<file path="src/rtl/pong_pkg.sv">
`default_nettype none
// ============================================================================
// Module      : pong_pkg
// Description : Shared definitions for the pong match controller: state
//               encoding, winner codes, serve-direction constants and the
//               default winning score.
// Ports       : none (package)
// Revision    : 1.0 - initial release
// ============================================================================
package pong_pkg;

  typedef enum logic [2:0] {
    ST_IDLE  = 3'd0,
    ST_SERVE = 3'd1,
    ST_PLAY  = 3'd2,
    ST_POINT = 3'd3,
    ST_OVER  = 3'd4
  } state_t;

  localparam logic [1:0] c_WINNER_NONE  = 2'b00;
  localparam logic [1:0] c_WINNER_LEFT  = 2'b01;
  localparam logic [1:0] c_WINNER_RIGHT = 2'b10;

  localparam logic DIR_LEFT  = 1'b0;
  localparam logic DIR_RIGHT = 1'b1;

  localparam int c_DEFAULT_WIN_SCORE = 9;

endpackage
`default_nettype wire

</file>
<file path="src/rtl/pong_frame_timer.sv">
`default_nettype none
// ============================================================================
// Module      : pong_frame_timer
// Description : Detects the rising edge of vertical sync (one frame tick)
//               and runs a loadable 9-bit frame down-counter.
// Ports       : clk        in  pixel clock
//               rst_n      in  asynchronous active-low reset
//               i_vs       in  vertical sync level
//               i_load     in  load the counter (takes priority over a tick)
//               i_load_val in  9-bit value to load
//               o_tick     out one-cycle frame strobe
//               o_expire   out counter is on its final frame; the owning
//                              state ends on the next o_tick
// Revision    : 1.0 - initial release
// ============================================================================
module pong_frame_timer (
  input  logic       clk,
  input  logic       rst_n,
  input  logic       i_vs,
  input  logic       i_load,
  input  logic [8:0] i_load_val,
  output logic       o_tick,
  output logic       o_expire
);

  logic       r_vs_prev;
  logic [8:0] r_count;

  // Previous-sample register resets high so a release with vsync already
  // high never looks like an edge.
  assign o_tick   = i_vs & ~r_vs_prev;
  assign o_expire = (r_count == 9'd1);

  always_ff @(posedge clk or negedge rst_n) begin
    if (!rst_n) begin
      r_vs_prev <= 1'b1;
      r_count   <= 9'd0;
    end else begin
      r_vs_prev <= i_vs;
      if (i_load) begin
        r_count <= i_load_val;
      end else if (o_tick && (r_count != 9'd0)) begin
        // Holding at zero keeps untimed states from wrapping the counter.
        r_count <= r_count - 9'd1;
      end
    end
  end

endmodule
`default_nettype wire

</file>
<file path="src/rtl/pong_match_ctrl.sv">
`default_nettype none
// ============================================================================
// Module      : pong_match_ctrl
// Description : Match sequencer for a two-player pong game. Handles start,
//               serve delay, play, point pause and game-over hold, keeps
//               the scores and reports the winner.
// Ports       : iVGA_CLK   in  pixel clock
//               iRST_n     in  asynchronous active-low reset
//               iVS        in  vertical sync (frame = rising edge)
//               start_in   in  start button level
//               miss_l     in  ball left via left edge (right scores)
//               miss_r     in  ball left via right edge (left scores)
//               ball_run   out ball engine may advance (PLAY only)
//               ball_reset out one-cycle recentre pulse
//               serve_dir  out next serve direction, 1 = rightward
//               score_l    out left player score
//               score_r    out right player score
//               winner     out 00 none, 01 left, 10 right
//               state      out current state code
// Revision    : 1.0 - initial release
// ============================================================================
module pong_match_ctrl
  import pong_pkg::*;
#(
  parameter int WIN_SCORE    = c_DEFAULT_WIN_SCORE,
  parameter int SERVE_FRAMES = 60,
  parameter int POINT_FRAMES = 90,
  parameter int OVER_FRAMES  = 300
) (
  input  logic       iVGA_CLK,
  input  logic       iRST_n,
  input  logic       iVS,
  input  logic       start_in,
  input  logic       miss_l,
  input  logic       miss_r,
  output logic       ball_run,
  output logic       ball_reset,
  output logic       serve_dir,
  output logic [3:0] score_l,
  output logic [3:0] score_r,
  output logic [1:0] winner,
  output logic [2:0] state
);

  localparam logic [3:0] c_WIN_SCORE = 4'(WIN_SCORE);
  localparam logic [8:0] c_SERVE_N   = 9'(SERVE_FRAMES);
  localparam logic [8:0] c_POINT_N   = 9'(POINT_FRAMES);
  localparam logic [8:0] c_OVER_N    = 9'(OVER_FRAMES);

  state_t     r_state;
  logic       r_start_prev;
  logic       r_ball_run;
  logic       r_ball_reset;
  logic       r_serve_dir;
  logic [3:0] r_score_l;
  logic [3:0] r_score_r;
  logic [1:0] r_winner;

  logic       w_tick;
  logic       w_expire;
  logic       w_done;
  logic       w_start_stb;
  logic       w_l_only;
  logic       w_r_only;
  logic [3:0] w_score_l_inc;
  logic [3:0] w_score_r_inc;
  logic       w_left_wins;
  logic       w_right_wins;
  logic       w_load;
  logic [8:0] w_load_val;

  assign w_start_stb   = start_in & ~r_start_prev;
  assign w_done        = w_tick & w_expire;
  assign w_l_only      = miss_l & ~miss_r;
  assign w_r_only      = miss_r & ~miss_l;
  assign w_score_l_inc = r_score_l + 4'd1;
  assign w_score_r_inc = r_score_r + 4'd1;
  assign w_left_wins   = w_r_only & (w_score_l_inc == c_WIN_SCORE);
  assign w_right_wins  = w_l_only & (w_score_r_inc == c_WIN_SCORE);

  // The counter must be loaded on the same edge the FSM changes state, so
  // a tick arriving on the very next cycle is already counted against the
  // new state's duration. Untimed states (IDLE, PLAY) load zero.
  always_comb begin
    w_load     = 1'b0;
    w_load_val = 9'd0;
    case (r_state)
      ST_IDLE: begin
        w_load     = w_start_stb;
        w_load_val = c_SERVE_N;
      end
      ST_SERVE: begin
        w_load     = w_done;
      end
      ST_PLAY: begin
        w_load     = miss_l | miss_r;
        w_load_val = (w_left_wins | w_right_wins) ? c_OVER_N : c_POINT_N;
      end
      ST_POINT: begin
        w_load     = w_done;
        w_load_val = c_SERVE_N;
      end
      ST_OVER: begin
        w_load     = w_done;
      end
      default: begin
        w_load     = 1'b1;
      end
    endcase
  end

  pong_frame_timer u_frame_timer (
    .clk        (iVGA_CLK),
    .rst_n      (iRST_n),
    .i_vs       (iVS),
    .i_load     (w_load),
    .i_load_val (w_load_val),
    .o_tick     (w_tick),
    .o_expire   (w_expire)
  );

  always_ff @(posedge iVGA_CLK or negedge iRST_n) begin
    if (!iRST_n) begin
      r_state      <= ST_IDLE;
      r_start_prev <= 1'b1;
      r_ball_run   <= 1'b0;
      r_ball_reset <= 1'b0;
      r_serve_dir  <= DIR_RIGHT;
      r_score_l    <= 4'd0;
      r_score_r    <= 4'd0;
      r_winner     <= c_WINNER_NONE;
    end else begin
      r_start_prev <= start_in;
      r_ball_reset <= 1'b0;
      case (r_state)
        ST_IDLE: begin
          r_score_l <= 4'd0;
          r_score_r <= 4'd0;
          r_winner  <= c_WINNER_NONE;
          if (w_start_stb) begin
            r_state      <= ST_SERVE;
            r_serve_dir  <= DIR_RIGHT;
            r_ball_reset <= 1'b1;
          end
        end
        ST_SERVE: begin
          if (w_done) begin
            r_state    <= ST_PLAY;
            r_ball_run <= 1'b1;
          end
        end
        ST_PLAY: begin
          if (miss_l | miss_r) begin
            r_ball_run <= 1'b0;
            // Next serve goes toward whoever just conceded; a double miss
            // is a dead ball and leaves score and direction alone.
            if (w_l_only) begin
              r_score_r   <= w_score_r_inc;
              r_serve_dir <= DIR_LEFT;
            end
            if (w_r_only) begin
              r_score_l   <= w_score_l_inc;
              r_serve_dir <= DIR_RIGHT;
            end
            if (w_right_wins) begin
              r_state  <= ST_OVER;
              r_winner <= c_WINNER_RIGHT;
            end else if (w_left_wins) begin
              r_state  <= ST_OVER;
              r_winner <= c_WINNER_LEFT;
            end else begin
              r_state  <= ST_POINT;
            end
          end
        end
        ST_POINT: begin
          if (w_done) begin
            r_state      <= ST_SERVE;
            r_ball_reset <= 1'b1;
          end
        end
        ST_OVER: begin
          if (w_done) begin
            r_state   <= ST_IDLE;
            r_score_l <= 4'd0;
            r_score_r <= 4'd0;
            r_winner  <= c_WINNER_NONE;
          end
        end
        default: begin
          r_state    <= ST_IDLE;
          r_ball_run <= 1'b0;
        end
      endcase
    end
  end

  assign ball_run   = r_ball_run;
  assign ball_reset = r_ball_reset;
  assign serve_dir  = r_serve_dir;
  assign score_l    = r_score_l;
  assign score_r    = r_score_r;
  assign winner     = r_winner;
  assign state      = r_state;

endmodule
`default_nettype wire

</file>
<file path="config.mk">
export PLATFORM = asap7
export DESIGN_NAME = pong_match_ctrl
export DESIGN_NICKNAME = d
export VERILOG_FILES = /design/src/rtl/pong_pkg.sv /design/src/rtl/pong_frame_timer.sv /design/src/rtl/pong_match_ctrl.sv
export SDC_FILE = /design/constraint.sdc
export NUM_CORES = 1
export LEC_CHECK = 0
export ABC_AREA = 1
export BUFFER_PORTS_ARGS = -buffer_cell BUFx4_ASAP7_75t_R
export CAP_MARGIN = 20
export CORE_MARGIN = 1
export CORE_UTILIZATION = 59
export CORNER = BC
export DETAILED_ROUTE_END_ITERATION = 8
export PLACE_DENSITY_LB_ADDON = 0.08
export SLEW_MARGIN = 20
export SYNTH_ARGS = -nofsm -noshare
export SYNTH_HDL_FRONTEND = slang
export SYNTH_SLANG_ARGS = --single-unit
</file>
<file path="constraint.sdc">
# times in ps, capacitances in fF
create_clock -name iVGA_CLK -period 300 [get_ports iVGA_CLK]
set_clock_uncertainty 20 [all_clocks]
set_input_delay 15 -clock iVGA_CLK [delete_from_list [all_inputs] [get_ports iVGA_CLK]]
set_output_delay 15 -clock iVGA_CLK [all_outputs]
set_load 1 [all_outputs]
</file>
# == After elaboration in Yosys (flattened, before gate mapping) ==
# Cells that the tools add are included.
# word_totals
reg_bits,27
input_bits,6
output_inout_bits,16
wordCells,94
# classes
add_sub_neg,3
eq_ne,16
mux,36
bitwise_logic,14
n_reduce_logical,15
# ops
operator,count
$mux W9,3
$pmux W4 S3,2
$mux W3,7
$mux W4,5
$pmux W9 S2,1
$reduce_and A4 Y1,4
$pmux W3 S5,1
$ne A2 B2 Y1 const B,7
$eq A9 B1 Y1 const B,1
$reduce_bool A9 Y1,1
$sub A9 B1 Y9 const B,1
$add A4 B1 Y4 const B,2
$eq A4 B4 Y1 const B,2
$mux W1,8
$mux W2,4
$and A1 B1 Y1,7
$eq A3 B2 Y1 const B,2
$ne A3 B3 Y1 const B,2
$pmux W1 S3,2
$pmux W2 S3,1
$reduce_or A3 Y1,2
$not A1 Y1,5
$reduce_and A5 Y1,1
$pmux W1 S2,2
9 further kinds,11

# == Longest topological paths before layout ==
# Gate-level depths: netlist of run 1.
# depth
ltp_word,7
mapped_depth,11
ltp_nobuf,10

# == By module ==
# A second synthesis of run 1 with hierarchy kept.
# unflattened
cells_unflattened,233
area_unflattened_um2,29.699
# by_module_without_submodules
mod,instances,cells_per_inst,area_per_inst_um2
pong_match_ctrl,1,149,18.619
pong_frame_timer,1,84,11.081

# == Least setup slack after synthesis of run 1 ==
# Ideal clock, no wire load.
# synth_path
path_kind,flip-flop to flip-flop
from,register r_state[0] (netlist: state[0])
to,register u_frame_timer.r_count[4]
arrival_time_ps,185.2
required_ps,264.9
slack_ps,79.7
stages_incl_launch_ff,10
n_path_buf,1
synth_period_minus_slack_ps,220.3
cell_sequence,DFFASRHQNx1 -> AND2x4 -> NAND2x2 -> NOR2x2 -> NOR2x2 -> NAND2x2 -> BUFx12f -> INVx8 -> OAI21x1 -> AOI21x1
# synth_via
elab_chain_len,4
elab_cells_between_ends,11
# synth_rtl
element,line_no,source
from (decl),pong_match_ctrl.sv:50,state_t r_state;
from (signal assigned),pong_match_ctrl.sv:124,r_state <= ST_IDLE;
from (signal assigned),pong_match_ctrl.sv:141,r_state <= ST_SERVE;
from (signal assigned),pong_match_ctrl.sv:148,r_state <= ST_PLAY;
$eq A3 B3 Y1 (tied with other cells),pong_match_ctrl.sv:87,case (r_state)
$reduce_or A3 Y1 (no line) / $reduce_or A2 Y1 (equally long branches),-,
$pmux W1 S3 / $pmux W9 S2 (equally long branches),pong_match_ctrl.sv:87,
$mux W9 / $reduce_bool A2 Y1 (equally long branches),-,
to (signal assigned),pong_frame_timer.sv:41,r_count <= i_load_val;
to (signal assigned),pong_frame_timer.sv:44,r_count <= r_count - 9'd1;
to (decl),pong_frame_timer.sv:27,logic [8:0] r_count;
# Parallel ways exist; a longest one is shown, timed or not.
# A chain may end at the register's enable or synchronous reset.

# == Worst setup path in the final report of run 1 ==
# layout_path
from,register r_state[1] (netlist: state[1])
to,register u_frame_timer.r_count[5]
# The elaborated chain is that of the path after synthesis.

==> results of run 1 <==
==> per-layer routing <==
metal	up-vias	share of wire [%]	track usage, %
M4	15	6.5	2.38
M3	70	49	16.2
M1	785	-	-
M5	0	2.6	2.10
M7	-	0	0
M2	1053	41	18.1
M6	0	0	0
==> state kept, by name (all words and copies together) (netlist names) <==
signal	count
u_frame_timer.r_count	9
ball_run	1
score_r	4
score_l	4
serve_dir	1
u_frame_timer.r_vs_prev	1
winner	2
state	3
ball_reset	1
r_start_prev	1
==> through the flow <==
step / hold WS [ps] / instances
3_3_place_gp: 2.00 / 316
6_report: 1.63 / 334
3_5_place_dp: 2.14 / 316
2_1_floorplan: -30.8 / 246
5_1_grt: 0.837 / 334
4_1_cts: 0.405 / 334
==> path summary, 6_finish.rpt <==
kind | slack (ps) | cells past startpoint | from | endpoint
setup / recovery | 39 | 9 | state[1]$_DFFE_PN0P_ | u_frame_timer.r_count[5]$_DFFE_PN0P_
hold / removal | 2 | 4 | miss_l | serve_dir$_DFFE_PN1P_
setup reg to reg | 39 | 9 | state[1]$_DFFE_PN0P_ | u_frame_timer.r_count[5]$_DFFE_PN0P_
hold reg to reg | 19 | 1 | winner[1]$_DFFE_PN0P_ | winner[1]$_DFFE_PN0P_
max in group asynchronous | 213 | 4 | iRST_n | r_start_prev$_DFF_PN1_
min in group asynchronous | 5 | 4 | iRST_n | score_r[1]$_DFFE_PN0P_
==> power by group through the flow <==
stage / logic [uW] / registers, uW / clock network [uW]
2_1_floorplan: 495 / 220 / 0
3_3_place_gp: 556 / 224 / 0
3_5_place_dp: 558 / 225 / 0
4_1_cts: 565 / 221 / 59.0
5_1_grt: 590 / 224 / 61.7
6_report: 563 / 220 / 57.5
==> tightest hold or removal path: cells and delay by family <==
kind                   cells  cell delay, ps
AOI/OAI and AO/OA          1               7
buffers and inverters      2              27
and+or+nand+nor            1              25
==> cell type report <==
type,instances,area [um2]
inverter,42,2.03
clock buffer,4,0.292
tap,50,1.46
fill,273,12.4
multi-input combinational,149,15.5
tie,27,1.18
timing repair buffer,35,3.16
sequential,27,10.2
==> layout by cell type, fill, tap and decap left out, drive strengths merged <==
| cell type | netlist | routed |
|---|---|---|
| OR3 | 2 | 2 |
| INV | 42 | 42 |
| OAI21 | 12 | 12 |
| OR4 | 2 | 2 |
| XOR2 | 4 | 4 |
| NOR2 | 26 | 26 |
| AO21 | 14 | 14 |
| OR2 | 2 | 2 |
| NAND3 | 4 | 4 |
| AND4 | 1 | 1 |
| OA21 | 5 | 5 |
| AND3 | 5 | 5 |
| NOR3 | 1 | 1 |
| BUF | 1 | 39 |
| NAND2 | 47 | 47 |
| XNOR2 | 1 | 1 |
| TIEHI | 1 | 27 |
| AND2 | 6 | 6 |
| OR5 | 1 | 1 |
| OAI22 | 1 | 1 |
| AOI21 | 15 | 15 |
| DFFASRHQN | 27 | 27 |
==> what timing repair did <==
item / 4_1_cts / 5_1_grt
setup buffers: 0 / 0
endpoints found under the hold margin: 32 / 0
hold buffers: 14 / 0
==> cells by family (layout without fill, tap and decap cells) <==
logic type / count (synthesis) / count (layout) / share of synthesized area [%]
and+or+nand+nor: 97 / 97 / 34.5
AOI/OAI and AO/OA: 47 / 47 / 17.9
buffers and inverters: 43 / 81 / 8.15
DFF: 27 / 27 / 36.4
xor gates and xnor gates: 5 / 5 / 2.86
other: 1 / 27 / 0.156
==> summary.md, run 1 <==
| Metric | Value |
|---|---|
| First-pass GRT wire length | roughly 810 um |
| Share of layout cells above drive strength 1 | 26.1% |
| P per Cell Area | between 20000 and 25000 nW/um2 |
| Critical Path RT | between 300 and 400 ps |
| M4 wire length | around 30 um |
| Number of port buffers | 21 |
| TritonCTS clock tree | done |
| Distinct cells, synth | 28 |
| Routed wl M3 | ~230 um |
| Total clock sinks | 27 |
| Flops & latches, synth | 27 |
| Net count, final | about 290 |
| Setup WS pre-CTS | about 46 ps |
| Die Span Y | around 9 um |
| Synth Instances | between 200 and 250 |
| Sw frac | roughly half |
| GRT overflow | 0 |
| Final Util | approximately 73% |
| Cell Rows | 25 |
| Pins over their slew limit | 0 |
| Cell Int Power | about 420 uW |
| ANT nets after route | 0 |
| Seq/Total Area, Yosys | between 30% and 40% |
| CP Cell Sequence | AND2x2, NAND2x1, NAND2x1, OAI21x1, NAND2x2, NAND2x2, INVx1, NAND2x1, NAND2x1 |
| Post-synth top cells | NAND2x1 (39), INVx1 (37), DFFASRHQNx1 (27) |
| Maximum resistive drop on vdd | ~0.0057 V |
| Tot Pwr | 841 uW |
| Via Count | about 1900 |
| Leakage power | ~0.017 uW |
| TNS Setup | 0 ps |
| Vias per cell | roughly 5.8 |
| Crit path max-delay family | simple AND/OR/NAND/NOR gates |
| Final Cell Area | between 30 and 40 um2 |
| Slowest stage cell, crit path | DFFASRHQNx1 |
| Status | completed |
| Post-DP HPWL | 370 um |
| Area leader, netlist | DFFASRHQNx1 |
| Count of cells resized by post-cts repair | 0 |
| Final hold vios | 0 |
| Initial DRC count | 23 |
| Combinational share of power | about two thirds |
| Final critical-path setup slack | a little under 40 ps |
| Worst skew pair latency | ~38 ps |
| Most common cell in the synthesized netlist | NAND2x1 |
| Tmin final | about 260 ps |
| Synth top area share | approximately 36% |
| # diodes | 0 |
| CTS buffer count | 3 |
| Switch Pwr | around 420 uW |
| Maximum number of pins on one net before global-route repair | 28 |
| Core ar. | 46.3 um2 |
| Vias in the first global route | about 1900 |
| Post-Route WL | 465 um |
| DRC viols | 0 |
| Total GRT Usage | 7.99% |
| Avg Inst Size Synth | 0.128 um2 |
| Full die area | about 80 um2 |
| Clk buf depth | 2 |
| # H-tree levels | 1 |
| Crit Path Max Fanout | 11 |
| Reg power frac | between 20% and 30% |
| Synth Warn # | 1 |
| Clock transition at path regs | around 32 ps |
| Final Setup Violations | 0 |
| Critical setup path kind | flop to flop |
| Worst Setup End Kind | flop |
| Cell mode on critical path | NAND2x1 |
| GPL Wtd Cong | roughly 0.54 |
| Clk network pwr share | approximately 7% |
| Worst slew pin tran | 87.0 ps |
| Die Width | between 8 and 9 um |
| Max Freq | around 3.8 GHz |
| Hold crit path type | primary input to flop |
| WL M2 | between 150 and 200 um |
| Placed Area | 32.6 um2 |
| RSZ-0062 raised after global routing | false |
| Async S/R FF share, synth | 100% |
| Largest cells by area after synthesis | DFFASRHQNx1 (36%), NAND2x1 (12%), NOR2x1 (6.9%) |
| I/O Pins | 22 |
| Primary FF master, synth | DFFASRHQNx1 |
| WP buf/inv | 1 |
| CTS root buf | BUFx2 |
| Initial core utilization | ~61% |
| Max Cap Viol | 0 |
| Period utilisation layout | 87.1% |
| Max stage delay on crit path | 61 ps |
| Post-DR wirelength/cell | 1.39 um |
| Area grow syn2layout | 20.6% |
| TritonRoute pass-1 iters | 3 |
| Mapped cell area | around 28 um2 |
| Worst Path Arrival | around 270 ps |
| Slew HR | 72.8% |
| Setup crit start kind | flop |
(Power assumes the default switching activity.)
==> run 2: changes to the inputs <==
Settings changed: PLACE_DENSITY set to 0.81, PLACE_DENSITY_LB_ADDON 0.08 to not set.
==> run 2 against run 1 <==
  * Global-route usage shrank 0.68 points
  * Design area increased by 0.69%
  * Die area unchanged
  * Critical endpoint unchanged
  * Maximum frequency is 0.36% higher
  * Sequential share of layout area is 0.21 points lower
==> summary.md, run 2 (synthesis gave the netlist of run 1 again) <==
| Metric | Value |
|---|---|
| Maximum number of pins on one net before global-route repair | 28 (unchanged) |
| # diodes | 0 (unchanged) |
| Max stage delay on crit path | 62 ps (about the same) |
| Post-Route WL | 444 um (-4.5%) |
| Setup crit start kind | flop |
| Filler instances | 257 (-5.9%) |
| Critical setup path kind | flop to flop |
| Post-DP HPWL | 357 um (-3.5%) |
| TNS Setup | 0 ps (unchanged) |
| Worst Setup End Kind | flop |
| CTS buffer count | 3 (unchanged) |
| Pins over their slew limit | 0 (unchanged) |
| DRC viols | 0 (unchanged) |
| P per Cell Area | 25300 nW/um2 (+1.8%) |
| Slowest stage cell, crit path | DFFASRHQNx1 |
| Core ar. | 46.3 um2 (unchanged) |
| Post-DR wirelength/cell | 1.33 um (-4.8%) |
| TritonRoute pass-1 iters | 2 (-1) |
| Min-Delay Endpoint | winner[1]$_DFFE_PN0P_ |
| Hold crit path type | primary input to flop |
| Worst Path Arrival | 266 ps (about the same) |
| CTS root buf | BUFx2 |
| Max Freq | 3.84 GHz (+0.36%) |
| Commonest non-fill, non-tap cell in the layout | NAND2x1 |
| Tmin final | 260 ps (-0.942 ps) |
| Maximum resistive drop on vdd | 0.00575 V (+1.3%) |
| Status | completed |
| Crit path max-delay family | simple AND/OR/NAND/NOR gates |
| WP buf/inv | 1 (unchanged) |
| Leakage power | 0.0177 uW (+1.4%) |
| R2R depth | 9 (unchanged) |
| Hold Crit Depth | 5 (+1) |
| Initial core utilization | 60.7% (unchanged) |
| Worst r2r dst | u_frame_timer.r_count[5]$_DFFE_PN0P_ |
| RSZ-0062 raised after global routing | false |
| Number of port buffers | 21 (unchanged) |
| Max Cap Viol | 0 (unchanged) |
| CP Cell Sequence | AND2x2, NAND2x1, NAND2x1, OAI21x1, NAND2x2, NAND2x2, INVx1, NAND2x1, NAND2x1 |
| Worst skew pair latency | 38 ps (about the same) |
| Critical Path RT | 305 ps (about the same) |
| I/O Pins | 22 (unchanged) |
| Cell Rows | 25 (unchanged) |
| Most frequent cells in the layout | NAND2x1 (39), INVx1 (37), DFFASRHQNx1 (27), TIEHIx1 (27), NOR2x1 (22) |
| Vias in the first global route | 1788 (-3.6%) |
| Worst slew pin tran | 89.1 ps (+2.10 ps) |
| Max reg flops | 9 (unchanged) |
| Min-delay src | miss_r |
| Non-Filler Instances | 335 (+0.30%) |
| Via Count | 1878 (-2.3%) |
| GRT overflow | 0 (unchanged) |
| Stages on the worst setup path | 9 (unchanged) |
| TritonCTS clock tree | done |
| Critical R2R Launch | state[1]$_DFFE_PN0P_ |
| Vias per cell | 5.61 (-2.6%) |
| # H-tree levels | 1 (unchanged) |
| Full die area | 79.2 um2 (unchanged) |
| Net count, final | 292 (+0.34%) |
| Most flops, register | u_frame_timer.r_count |
| Final Setup Violations | 0 (unchanged) |
| Final hold vios | 0 (unchanged) |
| Period utilisation layout | 86.8% (-0.31 points) |
| Placed Cells incl. Taps | 316 (unchanged) |
| Slew HR | 72.2% (-0.66 points) |
| Total GRT Usage | 7.31% (-0.68 points) |
| Area grow syn2layout | 21.4% |
| GPL Wtd Cong | 0.528 (-2.2%) |
| R2R setup slack | 40 ps (about the same) |
| Die Width | 8.90 um (unchanged) |
| Die Span Y | 8.90 um (unchanged) |
| Share of layout cells above drive strength 1 | 26.3% (+0.26 points) |
| Clk buf depth | 2 (unchanged) |
| ANT nets after route | 0 (unchanged) |
| First-pass GRT wire length | 742 um (-8.3%) |
| Total clock sinks | 27 (unchanged) |
| Cell mode on critical path | NAND2x1 |
| Clock transition at path regs | 35 ps (+3 ps) |
| Initial DRC count | 26 (+13%) |
| Critical path origin | state[1]$_DFFE_PN0P_ |
| Crit Path Max Fanout | 11 (unchanged) |
-- run 2: layout make-up --
type | instances | area [um2] | share of cell area, %
multi-input combinational | 149 | 15.5 | 45.5
tie | 27 | 1.18 | 3.46
inverter | 42 | 2.03 | 5.94
tap | 50 | 1.46 | 4.28
sequential | 27 | 10.2 | 30.0
clock buffer | 4 | 0.452 | 1.33
timing repair buffer | 36 | 3.24 | 9.49
-- run 2: per-layer routing --
layer / routed length (um) / up-vias / global-route usage, %
M3: 213 / 87 / 14.8
M2: 181 / 990 / 17.1
M5: 10 / 0 / 1.66
M6: 0 / 0 / 0
M7: 0 / - / 0
M1: - / 787 / -
M4: 39 / 14 / 1.85
-- run 2: where the power goes --
group,internal [uW],switching [uW]
Combinational,227,336
Clock,36.6,42.3
Sequential,174,45.7
Total,438,424
-- run 2: how the worst max path moves through the flow --
stage                                                end  slack [ps]
finish              u_frame_timer.r_count[5]$_DFFE_PN0P_          40
global route        u_frame_timer.r_count[5]$_DFFE_PN0P_          34
CTS                 u_frame_timer.r_count[5]$_DFFE_PN0P_          42
detailed placement  u_frame_timer.r_count[5]$_DFFE_PN0P_          47
global placement    u_frame_timer.r_count[5]$_DFFE_PN0P_          51
floorplan           u_frame_timer.r_count[4]$_DFFE_PN0P_          80
-- run 2: stage by stage --
step                total power (uW)  setup WS, ps  util (%)  hold slack (ps)  instance area (um2)
detailed placement               783          46.9      70.3             1.99                 32.6
floorplan                        715          79.7         -            -30.8                 29.2
global route                     894          33.7      73.7             4.59                 34.1
finish                           862          39.6      73.7             3.73                 34.1
CTS                              866          41.6      73.7             4.17                 34.1
global placement                 780          51.2      70.3             1.99                 32.6
-- run 2: worst min-delay path, cell delays in order --
cell and delay, ps:
BUFx2 10, BUFx4 17, NOR2x1 12, NAND2x1 16, OAI22x1 7
-- run 2: timing repair --
| action | 4_1_cts | 5_1_grt |
|---|---|---|
| endpoints found under the hold margin | 32 | 0 |
| hold buffers | 15 | 0 |
| setup buffers | 0 | 0 |
| gates resized for setup | 0 | 0 |
==> run 3: changes to the inputs <==
Settings changed: CORE_UTILIZATION 59 to 36, PLACE_DENSITY 0.81 to not set, SKIP_CTS_REPAIR_TIMING set to 1.
==> run 3 against run 2 <==
  * Flip-flop and latch count stayed put
  * Combinational power hardly changed
  * Wire length is 6.5% higher
  * Critical path depth did not move
  * Non-clock buffer count did not move
  * Clock-buffer cell count decreased by 1
  * Die area rose by 48%
  * Core utilization down 28 points
  * Sequential share of layout area shrank 0.23 points
  * First-iteration DRC count rose by 35%
  * Maximum frequency decreased by 0.77%
  * Worst setup slack lost 2.0 ps
  * Largest power group unchanged
==> summary.md, run 3 (synthesis gave the netlist of run 1 again) <==
| Metric | Value |
|---|---|
| Status | completed |
| Post-DP HPWL | 368 um (+3.1%) |
| Slew HR | 71.4% (-0.74 points) |
| Worst Path Arrival | 268 ps (+3 ps) |
| GPL Wtd Cong | 0.521 (-1.4%) |
| Clock transition at path regs | 38 ps (+3 ps) |
| Via Count | 1886 (+0.43%) |
| Final Setup Violations | 0 (unchanged) |
| First-pass GRT wire length | 779 um (+5.0%) |
| # H-tree levels | 1 (unchanged) |
| Max reg flops | 9 (unchanged) |
| WL M2 | 219 um (+21%) |
| Initial core utilization | 36.9% (-24 points) |
| GRT overflow | 0 (unchanged) |
| Max Freq | 3.81 GHz (-0.77%) |
| Max Cap Viol | 0 (unchanged) |
| Final Util | 45.2% (-28 points) |
| Period utilisation layout | 87.5% (+0.67 points) |
| Number of port buffers | 21 (unchanged) |
| DRC viols | 0 (unchanged) |
| Core ar. | 76.0 um2 (+64%) |
| Cell Rows | 32 (+28%) |
| Tmin final | 262 ps (+2.01 ps) |
| M4 wire length | 20 um (-49%) |
| TritonCTS clock tree | done |
| Pins over their slew limit | 0 (unchanged) |
| Critical setup path kind | flop to flop |
| Worst Setup End Kind | flop |
| Setup crit start kind | flop |
| # diodes | 0 (unchanged) |
| Commonest non-fill, non-tap cell in the layout | NAND2x1 |
| Worst skew pair latency | 40 ps (+2 ps) |
| TNS Setup | 0 ps (unchanged) |
| Share of layout cells above drive strength 1 | 26.3% (unchanged) |
| TritonRoute pass-1 iters | 2 (unchanged) |
| Post-Route WL | 473 um (+6.5%) |
| Initial DRC count | 35 (+35%) |
| Die Width | 10.8 um (+22%) |
| Area grow syn2layout | 22.4% |
| Vias in the first global route | 1729 (-3.3%) |
| Net count, final | 292 (unchanged) |
| Post-DR wirelength/cell | 1.36 um (+2.3%) |
| Most frequent cells in the layout | NAND2x1 (39), INVx1 (37), DFFASRHQNx1 (27), TIEHIx1 (27), NOR2x1 (22) |
| Full die area | 117 um2 (+48%) |
| Maximum resistive drop on vdd | 0.00458 V (-20%) |
| Maximum number of pins on one net before global-route repair | 28 (unchanged) |
| Critical Path RT | 306 ps (about the same) |
| Leakage power | 0.0175 uW (-1.0%) |
| Vias per cell | 5.40 (-3.6%) |
| P per Cell Area | 24500 nW/um2 (-2.9%) |
| Most flops, register | u_frame_timer.r_count |
| Filler instances | 429 (+67%) |
| CTS buffer count | 3 (unchanged) |
| Total clock sinks | 27 (unchanged) |
| Hold crit path type | primary input to async pin |
| Final hold vios | 0 (unchanged) |
| CTS root buf | BUFx2 |
| Worst slew pin tran | 91.5 ps (+2.38 ps) |
| Total GRT Usage | 4.95% (-2.4 points) |
| Routed wl M3 | 222 um (+4.2%) |
| Clk buf depth | 2 (unchanged) |
| RSZ-0062 raised after global routing | false |
| Die Span Y | 10.8 um (+22%) |
| I/O Pins | 22 (unchanged) |
| ANT nets after route | 0 (unchanged) |
| Crit Path Max Fanout | 11 (unchanged) |
-- run 3: path summary, 6_finish.rpt --
check | from | to | slack [ps] | depth (start not counted)
setup / recovery | state[0]$_DFFE_PN0P_ | u_frame_timer.r_count[5]$_DFFE_PN0P_ | 38 | 9
hold / removal | iRST_n | score_r[3]$_DFFE_PN0P_ | 1 | 4
setup reg to reg | state[0]$_DFFE_PN0P_ | u_frame_timer.r_count[5]$_DFFE_PN0P_ | 38 | 9
hold reg to reg | winner[1]$_DFFE_PN0P_ | winner[1]$_DFFE_PN0P_ | 19 | 1
max in group asynchronous | iRST_n | r_start_prev$_DFF_PN1_ | 212 | 4
min in group iVGA_CLK | miss_r | winner[1]$_DFFE_PN0P_ | 3 | 5
-- run 3: power by group --
part           total (uW)  internal, uW  switching (uW)
Combinational         561           227             334
Sequential            220           175            45.8
Clock                61.8          16.3            45.6
-- run 3: cell type report --
cell class / instances / area, um2 / area share, %
Tie cell: 27 / 1.18 / 3.44
Clock buffer: 3 / 0.219 / 0.636
Clock inverter: 1 / 0.0875 / 0.255
Sequential cell: 27 / 10.2 / 29.8
Tap cell: 64 / 1.87 / 5.43
Multi-Input combinational cell: 149 / 15.5 / 45.1
Inverter: 42 / 2.03 / 5.90
Timing Repair Buffer: 36 / 3.24 / 9.42
-- run 3: layer usage --
metal / track usage, % / part of all wire [%] / vias to the layer above
M1: - / - / 787
M2: 12.4 / 46 / 1031
M3: 9.26 / 47 / 55
M4: 1.20 / 4.2 / 13
M5: 1.35 / 2.1 / 0
M6: 0 / 0 / 0
M7: 0 / 0 / -
-- run 3: worst max-delay path: stages (launching register included) --
cell         delay [ps]
DFFASRHQNx1          61
AND2x4               22
NAND2x2              16
NOR2x2               13
NOR2x2               17
NAND2x2              38
NAND2x2              22
INVx1                17
NAND2x1               9
NAND2x1              10
-- run 3: metrics by stage --
stage	hold WS [ps]	power (uW)	worst slack (ps)	cell area (um2)	cells
2_1_floorplan	-30.8	715	79.7	29.2	246
3_5_place_dp	1.94	786	44.9	33.0	330
4_1_cts	-45.9	847	37.8	33.3	334
5_1_grt	2.33	883	27.9	34.4	349
3_3_place_gp	1.94	784	48.2	33.0	330
6_report	1.06	843	37.6	34.4	349
